Note: the PDK is modified. The flow below ran on ASAP7 with modified .lib files, in which the cells' delays, pin capacitances and power were randomly rescaled. The results are therefore not those of the original ASAP7. The other PDK files (.lef, .gds, wire RC) are unchanged.

[src/rtl/serial_cmp_n.sv]
// serial_cmp_n: serial magnitude comparator over framed DIGIT_W-bit digit streams.
// Two operands arrive one digit per accepted beat. Running a-vs-b flags are
// updated on every beat, and a registered per-word result is produced with a
// one-cycle done pulse. All outputs are registered.
//
// Input framing: a beat on a/b is accepted on a rising clock edge when in_valid
// is high and either a word is already in progress (ACCUM) or start is high.
// There is no back-pressure, so every accepted beat is consumed immediately.
module serial_cmp_n #(
   parameter int DIGIT_W   = 1,
   parameter int WORD_LEN  = 8,
   parameter int MSB_FIRST = 0,
   parameter int SIGNED    = 0
) (
   input  logic               clk,
   input  logic               reset,     // asynchronous, active-low
   input  logic               start,
   input  logic               in_valid,
   input  logic [DIGIT_W-1:0] a,
   input  logic [DIGIT_W-1:0] b,
   output logic               busy,
   output logic               alessb,
   output logic               aequalb,
   output logic               agreatb,
   output logic               done,
   output logic               res_lt,
   output logic               res_eq,
   output logic               res_gt,
   output logic               dbg_state  // 0 = IDLE, 1 = ACCUM
);

   localparam int CW = $clog2(WORD_LEN + 1);
   localparam logic [CW-1:0] LAST_CNT = CW'(WORD_LEN);

   typedef enum logic {IDLE = 1'b0, ACCUM = 1'b1} state_t;

   state_t        state_q, state_d;
   logic [CW-1:0] count_q, count_d;
   logic          lt_q, lt_d, gt_q, gt_d, eq_q, eq_d;
   logic          busy_q, busy_d;
   logic          done_q, done_d;
   logic          res_lt_q, res_lt_d, res_eq_q, res_eq_d, res_gt_q, res_gt_d;

   logic [CW-1:0] pos;
   logic [CW-1:0] next_cnt;
   logic          is_msd;
   logic          dig_lt, dig_gt;
   logic          accept;
   logic          base_lt, base_gt;

   // Per-digit compare; the sign-carrying digit is compared as signed.
   always_comb begin
      pos      = start ? '0 : count_q;
      next_cnt = pos + CW'(1);
      if (MSB_FIRST != 0) begin
         is_msd = (pos == '0);
      end else begin
         is_msd = (pos == LAST_CNT - CW'(1));
      end
      if ((SIGNED != 0) && is_msd) begin
         dig_gt = $signed(a) > $signed(b);
         dig_lt = $signed(a) < $signed(b);
      end else begin
         dig_gt = a > b;
         dig_lt = a < b;
      end
   end

   // Next-state logic: decision update, beat counting and word completion.
   always_comb begin
      state_d  = state_q;
      count_d  = count_q;
      lt_d     = lt_q;
      gt_d     = gt_q;
      busy_d   = busy_q;
      done_d   = 1'b0;
      res_lt_d = res_lt_q;
      res_eq_d = res_eq_q;
      res_gt_d = res_gt_q;
      accept   = in_valid & (start | (state_q == ACCUM));
      // A start beat begins from an "equal" decision, aborting any open word.
      base_lt  = start ? 1'b0 : lt_q;
      base_gt  = start ? 1'b0 : gt_q;

      if (accept) begin
         if (MSB_FIRST != 0) begin
            // Once a higher digit differs, the decision stays locked.
            if (!base_lt && !base_gt) begin
               lt_d = dig_lt;
               gt_d = dig_gt;
            end else begin
               lt_d = base_lt;
               gt_d = base_gt;
            end
         end else begin
            // Each more-significant differing digit overrides lower ones.
            if (dig_lt || dig_gt) begin
               lt_d = dig_lt;
               gt_d = dig_gt;
            end else begin
               lt_d = base_lt;
               gt_d = base_gt;
            end
         end

         if (next_cnt == LAST_CNT) begin
            state_d  = IDLE;
            count_d  = '0;
            busy_d   = 1'b0;
            done_d   = 1'b1;
            res_lt_d = lt_d;
            res_gt_d = gt_d;
            res_eq_d = ~lt_d & ~gt_d;
         end else begin
            state_d  = ACCUM;
            count_d  = next_cnt;
            busy_d   = 1'b1;
         end
      end
      eq_d = ~lt_d & ~gt_d;
   end

   // State and output registers.
   always_ff @(posedge clk or negedge reset) begin
      if (!reset) begin
         state_q  <= IDLE;
         count_q  <= '0;
         lt_q     <= 1'b0;
         gt_q     <= 1'b0;
         eq_q     <= 1'b1;
         busy_q   <= 1'b0;
         done_q   <= 1'b0;
         res_lt_q <= 1'b0;
         res_eq_q <= 1'b0;
         res_gt_q <= 1'b0;
      end else begin
         state_q  <= state_d;
         count_q  <= count_d;
         lt_q     <= lt_d;
         gt_q     <= gt_d;
         eq_q     <= eq_d;
         busy_q   <= busy_d;
         done_q   <= done_d;
         res_lt_q <= res_lt_d;
         res_eq_q <= res_eq_d;
         res_gt_q <= res_gt_d;
      end
   end

   assign busy      = busy_q;
   assign alessb    = lt_q;
   assign aequalb   = eq_q;
   assign agreatb   = gt_q;
   assign done      = done_q;
   assign res_lt    = res_lt_q;
   assign res_eq    = res_eq_q;
   assign res_gt    = res_gt_q;
   assign dbg_state = state_q;

endmodule

[config.mk]
export PLATFORM = asap7
export DESIGN_NAME = serial_cmp_n
export DESIGN_NICKNAME = d
export VERILOG_FILES = /design/src/rtl/serial_cmp_n.sv
export SDC_FILE = /design/constraint.sdc
export NUM_CORES = 1
export LEC_CHECK = 0
export BUFFER_PORTS_ARGS = -buffer_cell BUFx2_ASAP7_75t_R
export CORE_UTILIZATION = 30
export CORNER = TC
export DETAILED_ROUTE_END_ITERATION = 10
export GPL_TIMING_DRIVEN = 0
export SLEW_MARGIN = 10
export SYNTH_ARGS = -nofsm -noshare
export SYNTH_HDL_FRONTEND = slang
export SYNTH_SLANG_ARGS = --single-unit
export TC_NLDM_LIB_FILES = /design/modified/asap7sc7p5t_AO_RVT_TT_nldm_211120.lib /design/modified/asap7sc7p5t_INVBUF_RVT_TT_nldm_220122.lib /design/modified/asap7sc7p5t_OA_RVT_TT_nldm_211120.lib /design/modified/asap7sc7p5t_SIMPLE_RVT_TT_nldm_211120.lib /design/modified/asap7sc7p5t_SEQ_RVT_TT_nldm_220123.lib
[constraint.sdc]
# times in ps, capacitances in fF
create_clock -name clk -period 171 [get_ports clk]
set_input_delay 17.1 -clock clk [delete_from_list [all_inputs] [get_ports clk]]
set_output_delay 17.1 -clock clk [all_outputs]
set_load 10 [all_outputs]
[asap7_excerpts/config.mk]
# From asap7/config.mk (excerpt)
# A value set with ?= is a default, which the design's own settings replace.
export DONT_USE_CELLS          = *x1p*_ASAP7* *xp*_ASAP7*
export DONT_USE_CELLS          += SDF* ICG*
export IO_PLACER_H             ?= M4
export IO_PLACER_V             ?= M5
export MIN_ROUTING_LAYER       ?= M2
export MIN_CLK_ROUTING_LAYER   ?= M4
export MAX_ROUTING_LAYER       ?= M7
[asap7_excerpts/tech.lef]
# From asap7/lef/asap7_tech_1x_201209.lef (excerpt)
LAYER M2
  TYPE ROUTING ;
  DIRECTION HORIZONTAL ;
  WIDTH 0.018 ;
  PITCH 0.045 0.036 ;
END M2
LAYER M3
  TYPE ROUTING ;
  DIRECTION VERTICAL ;
  PITCH 0.036 ;
  WIDTH 0.018 ;
END M3
LAYER M4
  TYPE ROUTING ;
  DIRECTION HORIZONTAL ;
  PITCH 0.048 ;
  WIDTH 0.024 ;
END M4
LAYER M5
  TYPE ROUTING ;
  DIRECTION VERTICAL ;
  PITCH 0.048 ;
  WIDTH 0.024 ;
END M5
LAYER M6
  TYPE ROUTING ;
  DIRECTION HORIZONTAL ;
  PITCH 0.064 ;
  WIDTH 0.032 ;
END M6
LAYER M7
  TYPE ROUTING ;
  DIRECTION VERTICAL ;
  PITCH 0.064 ;
  WIDTH 0.032 ;
  TYPE ROUTING ;
  DIRECTION VERTICAL ;
END M7
# From asap7/lef/asap7sc7p5t_28_R_1x_220121a.lef (excerpt)
SITE asap7sc7p5t
  CLASS CORE ;
  SIZE 0.054 BY 0.270 ;
END asap7sc7p5t
[asap7_excerpts/setRC.tcl]
# From asap7/setRC.tcl (excerpt)
# Resistance in kohm and capacitance in fF, per um of wire. Final timing uses extracted values instead.
set_layer_rc -layer M2 -resistance 4.62311E-02 -capacitance 1.84542E-01
set_layer_rc -layer M3 -resistance 3.63251E-02 -capacitance 1.53955E-01
set_layer_rc -layer M4 -resistance 2.03083E-02 -capacitance 1.89434E-01
set_layer_rc -layer M5 -resistance 1.93005E-02 -capacitance 1.71593E-01
set_layer_rc -layer M6 -resistance 1.18619E-02 -capacitance 1.76146E-01
set_layer_rc -layer M7 -resistance 1.25311E-02 -capacitance 1.47030E-01
set_wire_rc -signal -resistance 3.23151E-02 -capacitance 1.73323E-01
set_wire_rc -clock -resistance 5.13971E-02 -capacitance 1.44549E-01
[asap7_excerpts/modified/cells.lib]
/* Modified .lib (not the original ASAP7 values) */
/* Excerpt of the modified library that the flow read. It holds, for a selection of cell families,
   the type with the most instances after synthesis. Some cells of the worst setup path after layout
   are included. Delay tables are given for some arcs of that path, cut to the rows and columns near
   its slews and loads. Of an arc's conditions, only those that set its delay on the path are kept.
   The other tables are samples, cut to their first index points. All files have the units and
   conditions of the first. Other cells, attributes and tables are omitted. */
/* /design/modified/asap7sc7p5t_AO_RVT_TT_nldm_211120.lib (modified) */
library (asap7sc7p5t_AO_RVT_TT_nldm_211120) {
  delay_model : table_lookup;
  capacitive_load_unit (1,ff);
  leakage_power_unit : "1pW";
  time_unit : "1ps";
  voltage_unit : "1V";
  input_threshold_pct_fall : 50;
  input_threshold_pct_rise : 50;
  nom_voltage : 0.7;
  output_threshold_pct_fall : 50;
  output_threshold_pct_rise : 50;
  slew_lower_threshold_pct_fall : 10;
  slew_lower_threshold_pct_rise : 10;
  slew_upper_threshold_pct_fall : 90;
  slew_upper_threshold_pct_rise : 90;
  lu_table_template (delay_template_7x7_x1) {
    variable_1 : input_net_transition;
    variable_2 : total_output_net_capacitance;
  }
  cell (AO21x2_ASAP7_75t_R) {
    area : 0.10206;
    leakage_power () {
      value : 460.27;
    }
    pin (Y) {
      direction : output;
      function : "(A1 * A2) + (B)";
      timing () {
        related_pin : "B";
        timing_sense : positive_unate;
        timing_type : combinational;
        when : "(!A1 * A2)";
        cell_fall (delay_template_7x7_x1) {
          index_1 ("5, 10");
          index_2 ("1.44, 2.88");
          values ( \
            "29.175, 33.1819", \
            "30.6239, 34.6293" \
          );
        }
      }
    }
    pin (A1) {
      direction : input;
      capacitance : 0.695424;
    }
    pin (A2) {
      direction : input;
      capacitance : 0.71475;
    }
    pin (B) {
      direction : input;
      capacitance : 0.715558;
    }
  }
}
/* /design/modified/asap7sc7p5t_INVBUF_RVT_TT_nldm_220122.lib (modified) */
library (asap7sc7p5t_INVBUF_RVT_TT_nldm_211120) {
  lu_table_template (delay_template_7x7_x1) {
    variable_1 : input_net_transition;
    variable_2 : total_output_net_capacitance;
  }
  power_lut_template (power_template_7x7_x1) {
    variable_1 : input_transition_time;
    variable_2 : total_output_net_capacitance;
  }
  cell (BUFx2_ASAP7_75t_R) {
    area : 0.0729;
    leakage_power () {
      value : 216.917;
    }
    pin (Y) {
      direction : output;
      function : "A";
      timing () {
        related_pin : "A";
        timing_sense : positive_unate;
        timing_type : combinational;
        cell_rise (delay_template_7x7_x1) {
          index_1 ("5, 10");
          index_2 ("1.44, 2.88");
          values ( \
            "14.5682, 17.4205", \
            "16.0975, 18.8898" \
          );
        }
      }
    }
    pin (A) {
      direction : input;
      capacitance : 0.780047;
    }
  }
  cell (INVx1_ASAP7_75t_R) {
    area : 0.04374;
    leakage_power () {
      value : 96.1785;
    }
    pin (Y) {
      direction : output;
      function : "!A";
      timing () {
        related_pin : "A";
        timing_sense : negative_unate;
        timing_type : combinational;
        cell_rise (delay_template_7x7_x1) {
          index_1 ("5, 10, 20");
          index_2 ("0.72, 1.44");
          values ( \
            "6.56179, 9.34919", \
            "8.26439, 11.0351", \
            "11.0135, 14.5052" \
          );
        }
      }
      internal_power () {
        related_pin : "A";
        rise_power (power_template_7x7_x1) {
          index_1 ("5, 10, 20");
          index_2 ("0.72, 1.44, 2.88");
          values ( \
            "0.145891, 0.149708, 0.152287", \
            "0.139484, 0.143086, 0.144188", \
            "0.137238, 0.139514, 0.14404" \
          );
        }
      }
    }
    pin (A) {
      direction : input;
      capacitance : 0.737714;
    }
  }
}
/* /design/modified/asap7sc7p5t_OA_RVT_TT_nldm_211120.lib (modified) */
library (asap7sc7p5t_OA_RVT_TT_nldm_211120) {
  lu_table_template (delay_template_7x7_x1) {
    variable_1 : input_net_transition;
    variable_2 : total_output_net_capacitance;
  }
  cell (OA21x2_ASAP7_75t_R) {
    area : 0.10206;
    leakage_power () {
      value : 485.454;
    }
    pin (Y) {
      direction : output;
      function : "(A1 * B) + (A2 * B)";
      timing () {
        related_pin : "A1";
        timing_sense : positive_unate;
        timing_type : combinational;
        cell_rise (delay_template_7x7_x1) {
          index_1 ("5, 10");
          index_2 ("1.44, 2.88, 5.76");
          values ( \
            "24.1901, 28.4196, 35.7605", \
            "25.9343, 30.1609, 37.4928" \
          );
        }
      }
    }
    pin (A1) {
      direction : input;
      capacitance : 0.748823;
    }
    pin (A2) {
      direction : input;
      capacitance : 0.789603;
    }
    pin (B) {
      direction : input;
      capacitance : 0.773083;
    }
  }
}
/* /design/modified/asap7sc7p5t_SIMPLE_RVT_TT_nldm_211120.lib (modified) */
library (asap7sc7p5t_SIMPLE_RVT_TT_nldm_211120) {
  lu_table_template (delay_template_7x7_x1) {
    variable_1 : input_net_transition;
    variable_2 : total_output_net_capacitance;
  }
  power_lut_template (power_template_7x7_x1) {
    variable_1 : input_transition_time;
    variable_2 : total_output_net_capacitance;
  }
  cell (AND2x2_ASAP7_75t_R) {
    area : 0.08748;
    leakage_power () {
      value : 194.722;
    }
    pin (Y) {
      direction : output;
      function : "(A * B)";
      timing () {
        related_pin : "B";
        timing_sense : positive_unate;
        timing_type : combinational;
        cell_fall (delay_template_7x7_x1) {
          index_1 ("20, 40, 80");
          index_2 ("1.44, 2.88, 5.76");
          values ( \
            "19.9854, 22.5204, 26.8743", \
            "25.2827, 27.9057, 32.2461", \
            "32.7439, 35.5382, 40.1292" \
          );
        }
      }
      internal_power () {
        related_pin : "B";
        rise_power (power_template_7x7_x1) {
          index_1 ("5, 10, 20");
          index_2 ("1.44, 2.88");
          values ( \
            "0.229377, 0.239761", \
            "0.224947, 0.235217", \
            "0.216966, 0.222927" \
          );
        }
      }
    }
    pin (A) {
      direction : input;
      capacitance : 0.608991;
    }
    pin (B) {
      direction : input;
      capacitance : 0.663166;
    }
  }
  cell (MAJx2_ASAP7_75t_R) {
    area : 0.13122;
    leakage_power () {
      value : 243.835;
    }
    pin (Y) {
      direction : output;
      function : "(A * B) + (A * C) + (B * C)";
      timing () {
        related_pin : "A";
        timing_sense : positive_unate;
        timing_type : combinational;
        cell_rise (delay_template_7x7_x1) {
          index_1 ("5, 10");
          index_2 ("1.44, 2.88");
          values ( \
            "25.2955, 29.7842", \
            "27.0174, 31.4971" \
          );
        }
      }
    }
    pin (A) {
      direction : input;
      capacitance : 0.675308;
    }
    pin (B) {
      direction : input;
      capacitance : 1.27431;
    }
    pin (C) {
      direction : input;
      capacitance : 1.08368;
    }
  }
  cell (NAND2x1_ASAP7_75t_R) {
    area : 0.08748;
    leakage_power () {
      value : 186.12;
    }
    pin (Y) {
      direction : output;
      function : "(!A) + (!B)";
      timing () {
        related_pin : "A";
        timing_sense : negative_unate;
        timing_type : combinational;
        cell_rise (delay_template_7x7_x1) {
          index_1 ("5, 10");
          index_2 ("0.72, 1.44, 2.88");
          values ( \
            "9.23562, 11.8738, 17.0193", \
            "10.7623, 13.4871, 18.6154" \
          );
        }
      }
    }
    pin (A) {
      direction : input;
      capacitance : 1.109;
    }
    pin (B) {
      direction : input;
      capacitance : 1.10917;
    }
  }
  cell (NOR2x1_ASAP7_75t_R) {
    area : 0.08748;
    leakage_power () {
      value : 126.377;
    }
    pin (Y) {
      direction : output;
      function : "(!A * !B)";
      timing () {
        related_pin : "A";
        timing_sense : negative_unate;
        timing_type : combinational;
        cell_rise (delay_template_7x7_x1) {
          index_1 ("5, 10, 20");
          index_2 ("0.72, 1.44, 2.88");
          values ( \
            "11.4902, 14.9637, 21.8065", \
            "13.3517, 16.8526, 23.731", \
            "16.3073, 20.2029, 27.1182" \
          );
        }
      }
    }
    pin (A) {
      direction : input;
      capacitance : 1.46199;
    }
    pin (B) {
      direction : input;
      capacitance : 1.48508;
    }
  }
  cell (OR4x1_ASAP7_75t_R) {
    area : 0.10206;
    leakage_power () {
      value : 143.9;
    }
    pin (Y) {
      direction : output;
      function : "(A) + (B) + (C) + (D)";
    }
    pin (A) {
      direction : input;
      capacitance : 0.566366;
    }
    pin (B) {
      direction : input;
      capacitance : 0.524262;
    }
    pin (C) {
      direction : input;
      capacitance : 0.520388;
    }
    pin (D) {
      direction : input;
      capacitance : 0.53887;
    }
  }
  cell (OR5x1_ASAP7_75t_R) {
    area : 0.11664;
    pin (Y) {
      direction : output;
      function : "(A) + (B) + (C) + (D) + (E)";
      timing () {
        related_pin : "D";
        timing_sense : positive_unate;
        timing_type : combinational;
        cell_fall (delay_template_7x7_x1) {
          index_1 ("5, 10");
          index_2 ("1.44, 2.88, 5.76");
          values ( \
            "39.3692, 45.1963, 54.6839", \
            "40.2957, 46.0988, 55.5995" \
          );
        }
      }
    }
    pin (A) {
      direction : input;
      capacitance : 0.490828;
    }
    pin (B) {
      direction : input;
      capacitance : 0.446184;
    }
    pin (C) {
      direction : input;
      capacitance : 0.444606;
    }
    pin (D) {
      direction : input;
      capacitance : 0.445204;
    }
    pin (E) {
      direction : input;
      capacitance : 0.480647;
    }
  }
  cell (TIEHIx1_ASAP7_75t_R) {
    area : 0.04374;
    leakage_power () {
      value : 1.58707;
    }
    pin (H) {
      direction : output;
      function : "1";
    }
  }
  cell (XOR2x2_ASAP7_75t_R) {
    area : 0.16038;
    leakage_power () {
      value : 337.406;
    }
    pin (Y) {
      direction : output;
      function : "(A * !B) + (!A * B)";
      timing () {
        related_pin : "A";
        timing_sense : positive_unate;
        timing_type : combinational;
        when : "!B";
        cell_rise (delay_template_7x7_x1) {
          index_1 ("5, 10, 20");
          index_2 ("1.44, 2.88, 5.76");
          values ( \
            "30.4605, 35.6264, 44.48", \
            "32.0556, 37.218, 46.0715", \
            "35.0133, 40.1517, 48.9743" \
          );
        }
      }
    }
    pin (A) {
      direction : input;
      capacitance : 1.07738;
    }
    pin (B) {
      direction : input;
      capacitance : 1.13728;
    }
  }
}
/* /design/modified/asap7sc7p5t_SEQ_RVT_TT_nldm_220123.lib (modified) */
library (asap7sc7p5t_SEQ_RVT_TT_nldm_220123) {
  lu_table_template (delay_template_7x7) {
    variable_1 : input_net_transition;
    variable_2 : total_output_net_capacitance;
  }
  power_lut_template (passive_power_template_7x1) {
    variable_1 : input_transition_time;
  }
  cell (DFFASRHQNx1_ASAP7_75t_R) {
    area : 0.37908;
    leakage_power () {
      value : 412.634;
    }
    pin (QN) {
      direction : output;
      function : "IQN";
      timing () {
        related_pin : "CLK";
        timing_sense : non_unate;
        timing_type : rising_edge;
        cell_fall (delay_template_7x7) {
          index_1 ("10, 20, 40, 80");
          index_2 ("1.44, 2.88, 5.76");
          values ( \
            "51.4778, 59.293, 70.8421", \
            "54.3665, 62.1833, 73.7344", \
            "59.2384, 67.0576, 78.6121", \
            "66.3061, 74.1274, 85.6852" \
          );
        }
      }
    }
    pin (CLK) {
      direction : input;
      capacitance : 0.578624;
      internal_power () {
        when : "(!D * !RESETN * !SETN * !QN)";
        rise_power (passive_power_template_7x1) {
          index_1 ("5, 10, 20");
          values ( \
            "0.365809, 0.361828, 0.355142" \
          );
        }
      }
    }
    pin (D) {
      direction : input;
      capacitance : 0.702099;
    }
    pin (RESETN) {
      direction : input;
      capacitance : 0.924737;
    }
    pin (SETN) {
      direction : input;
      capacitance : 1.34931;
    }
    ff (IQN,IQNN) {
      clear : "!SETN";
      clocked_on : "CLK";
      next_state : "!D";
      preset : "!RESETN";
    }
  }
}
The following results are with the modified .lib, not the original.
# Use of the excerpt's cells after synthesis
[synth_cell_usage] lib_cell="INVx1" n=14 total_area_um2=0.612
[synth_cell_usage] lib_cell="DFFASRHQNx1" n=12 total_area_um2=4.549
[synth_cell_usage] lib_cell="AND2x2" n=5 total_area_um2=0.437
[synth_cell_usage] lib_cell="AO21x2" n=4 total_area_um2=0.408
[synth_cell_usage] lib_cell="NOR2x1" n=3 total_area_um2=0.262
[synth_cell_usage] lib_cell="MAJx2" n=2 total_area_um2=0.262
[synth_cell_usage] lib_cell="OA21x2" n=2 total_area_um2=0.204
[synth_cell_usage] lib_cell="OR4x1" n=2 total_area_um2=0.204
[synth_cell_usage] lib_cell="XOR2x2" n=1 total_area_um2=0.160
[synth_cell_usage] lib_cell="OR5x1" n=1 total_area_um2=0.117
[synth_cell_usage] lib_cell="NAND2x1" n=1 total_area_um2=0.087
[synth_cell_usage] lib_cell="BUFx2" n=1 total_area_um2=0.073
[synth_cell_usage] lib_cell="TIEHIx1" n=1 total_area_um2=0.044
[synth_cell_usage] lib_cell="other types (9)" n=15 total_area_um2=1.516
[synth_cell_usage] lib_cell="all cells" n=64 total_area_um2=8.938

# Worst setup path after layout, arc by arc
# With extracted wires. A load is pins plus wire; the timer also models wire resistance, so a delay can differ from the table's value at that load.
[layout_path_start] path_type="register -> register" launch_clk_at_ps=37.0
[layout_path_arcs] lib_cell="DFFASRHQNx1" pins="CLK->QN" edge_in_out="rise->fall" wire_delay_in_ps=0.0 input_slew_ps=21.7 load_fF=1.70 cell_delay_ps=56.1
[layout_path_arcs] lib_cell="OR2x2" pins="A->Y" edge_in_out="fall->fall" wire_delay_in_ps=0.1 input_slew_ps=25.7 load_fF=1.61 cell_delay_ps=23.1
[layout_path_arcs] lib_cell="OR5x1" pins="D->Y" edge_in_out="fall->fall" wire_delay_in_ps=0.1 input_slew_ps=9.6 load_fF=5.32 cell_delay_ps=53.8
[layout_path_arcs] lib_cell="AND2x2" pins="B->Y" edge_in_out="fall->fall" wire_delay_in_ps=0.6 input_slew_ps=40.0 load_fF=0.76 cell_delay_ps=24.0
[layout_path_arcs] lib_cell="AO21x2" pins="B->Y" edge_in_out="fall->fall" wire_delay_in_ps=0.1 input_slew_ps=7.0 load_fF=0.82 cell_delay_ps=28.0
[layout_capture] arrival_time_ps=223.1 required_time_ps=203.3 setup_slack_ps=-19.8

The following results are with the modified .lib, not the original.
==> summary.txt <==
Global route
  – Vias in the first global route: 660
  – GRT Total Usage: 0.0383
  – Largest net degree at the start of global routing: 12
  – First-pass GRT wire length: 278 µm
  – Grt ovf: 0

Clock tree
  – Clock tree buffer depth: 2
  – Worst skew pair latency: 37 ps
  – CTS tree: done
  – Clk slew on worst S/H paths: 22 ps
  – H-Tree Level Count: 1
  – Root Driver: BUFx2
  – Total CTS buffers: 3
  – Count of clock tree sinks: 12

Cells and area
  – Most frequent cells in the layout: BUFx2 (17), INVx1 (13), DFFASRHQNx1 (12), TIEHIx1 (12), BUFx3 (9)
  – # diodes: 0
  – Cell area after layout: 13.0 µm²
  – Share of cells above drive strength 1: 0.466
  – Number of fill cells: 150
  – Layout Utilization: 0.469
  – Layout area overhead: 45.3%
  – Leading cell type in the layout, fill and taps excluded: BUFx2
  – Final nets: 110

Floorplanning
  – Starting Density: 0.323
  – Row Count: 19
  – Die Span Y: 7.46 µm
  – Die span in x: 7.46 µm
  – IO Count: 15
  – Core ar.: 27.7 µm²
  – Die Area: approximately 56 µm²

Detailed routing
  – Vias: between 600 and 700
  – Via-to-Cell Ratio: 4.67
  – WL M3: 77 µm
  – Initial DRC count: 6
  – Top Layer Used: M5
  – Routed length on M4: 8 µm
  – WL final: 160 µm
  – Drt drc: 0
  – Drt wl/cell: ~1.1 µm
  – Pre-Repair DR Iteration Count: 2
  – Post-DRT Antenna Nets: 0
  – DRT M2 WL: 64 µm

Critical path
  – Setup crit start: count_q[0]$_DFFE_PN0P_
  – Worst EP required: between 200 and 250 ps
  – Critical path launch point type: flop
  – Reg-to-reg slack, setup: -20 ps
  – Crit path kind: reg2reg
  – Worst Setup End Kind: flop
  – FF-to-FF Start: count_q[0]$_DFFE_PN0P_
  – Max FO, Critical Path: 5
  – WP data arrival: 223 ps

Logic synthesis
  – Synth warn: 1
  – Post-Synthesis Cells: 64
  – Seq/Total Area, Yosys: 0.509
  – Synth Area per Inst: ~0.14 µm²
  – Post-Syn Area: 8.94 µm²
  – Unique cell type count in the Yosys netlist: 22
  – Flops & latches, synth: 12

Placed design
  – GPL Wtd Cong: 0.473
  – PortBufs: 14
  – Hpwl dp: 124 µm
  – Cell Area, Placed: around 12 µm²

Run status
  – Status: finished, violations left
  – Failing checks: negative setup slack

Timing
  – RSZ-0062 raised after global routing: true
  – Fin. Hold Viols: 0
  – Worst hold slack: between 8 and 9 ps
  – Max transition margin: 0.847
  – Setup slack after layout: -19.8 ps
  – Final Slew Violations: 0
  – Setup violations, final: 12
  – Slew @ Worst Pin: 49.0 ps
  – Layout Skew: approximately 2.6 ps
  – Final critical-path share of the clock period: 1.12
  – Post-layout min period: 191 ps
  – Maximum clock rate: 5240 MHz

Pwr
  – Power density over cell area: 25700 nW/µm²
  – Leakage: 16.9 nW
  – Worst vdd ir: ~0.013 V

Flow run
  – MaxCap Viol Count: 0

Hold path
  – HP Class: in2async
## repair_timing
action,4_1_cts,5_1_grt
resized for setup,10,0
setup buffers,6,0
setup endpoints to repair,14,15
pin swaps,8,2
hold buffers,4,0
endpoints found under the hold margin,12,0
cloned,0,0
## sequential cells by signal (all words and copies together), names as in the netlist
name,flops
count_q,4
aequalb,1
agreatb,1
alessb,1
busy,1
done,1
res_eq,1
res_gt,1
res_lt,1
## logic make-up after synthesis
logic type / share of synthesized area
other: 0.00489
XOR/XNOR: 0.0179
buffers and inverters: 0.0848
AND/OR/NAND/NOR: 0.181
flip-flops: 0.509
adder cells (fa/ha/maj): 0.0294
AO/OA/AOI/OAI: 0.173
## final cells by class
type	count	area, µm²	area share
Sequential cell	12	4.55	0.350
Multi-Input combinational cell	35	3.59	0.276
Timing Repair Buffer	24	2.01	0.155
Tap cell	38	1.11	0.0853
Inverter	15	0.729	0.0561
Tie cell	12	0.525	0.0404
Clock buffer	4	0.394	0.0303
Buffer	1	0.0875	0.00673
## through the flow
step | TNS [ps] | power (mW) | setup WS [ps] | instances
2_1_floorplan | -141 | 0.223 | -24.0 | 75
3_3_place_gp | -173 | 0.247 | -31.1 | 127
3_5_place_dp | -184 | 0.247 | -32.7 | 127
4_1_cts | -135 | 0.336 | -20.5 | 141
5_1_grt | -200 | 0.343 | -22.3 | 141
6_report | -149 | 0.334 | -19.8 | 141
## power breakdown
part,switching (mW),total (mW),internal (mW)
logic,0.0763,0.136,0.0599
clock network,0.0327,0.0785,0.0458
registers,0.00839,0.119,0.111
total,0.117,0.334,0.217
## critical path, stage by stage, from the launching register on
cell and delay (ps):
DFFASRHQNx1 56, OR2x2 23, OR5x1 54, AND2x2 24, AO21x2 28
## final timing paths
path                                                to  cells after the start
worst min register to register  count_q[2]$_DFFE_PN0P_                      1
worst max-delay path                res_gt$_DFFE_PN0P_                      4
worst min-delay path                 aequalb$_DFF_PN1_                      4
worst max register to register      res_gt$_DFFE_PN0P_                      4
min in group clk                count_q[2]$_DFFE_PN0P_                      3
max in group asynchronous       count_q[2]$_DFFE_PN0P_                      5
## per-layer routing
metal  vias to the layer above  GRT usage
M1                         268          -
M2                         356     0.0794
M3                          23     0.0724
M4                          11     0.0217
M5                           0     0.0155
M6                           0          0
M7                           -          0
## synthesized netlist by cell type
cell         count  area share
OR5x1            1       0.013
XOR2x2           1       0.018
OR4x1            2       0.023
OR3x1            1      0.0098
INVx3            1      0.0082
OAI21x1          1       0.013
OA211x2          1       0.013
INVx1           14       0.069
AOI21x1          3       0.039
AO21x1           4       0.039
OR2x2            2       0.020
AO21x2           4       0.046
BUFx2            1      0.0082
MAJx2            2       0.029
DFFASRHQNx1     12        0.51
AND2x2           5       0.049
TIEHIx1          1      0.0049
NOR2x1           3       0.029
OA21x2           2       0.023
NAND2x1          1      0.0098
NOR3x1           1       0.018
AND3x1           1      0.0098
Power figures use the tool's default switching activity.
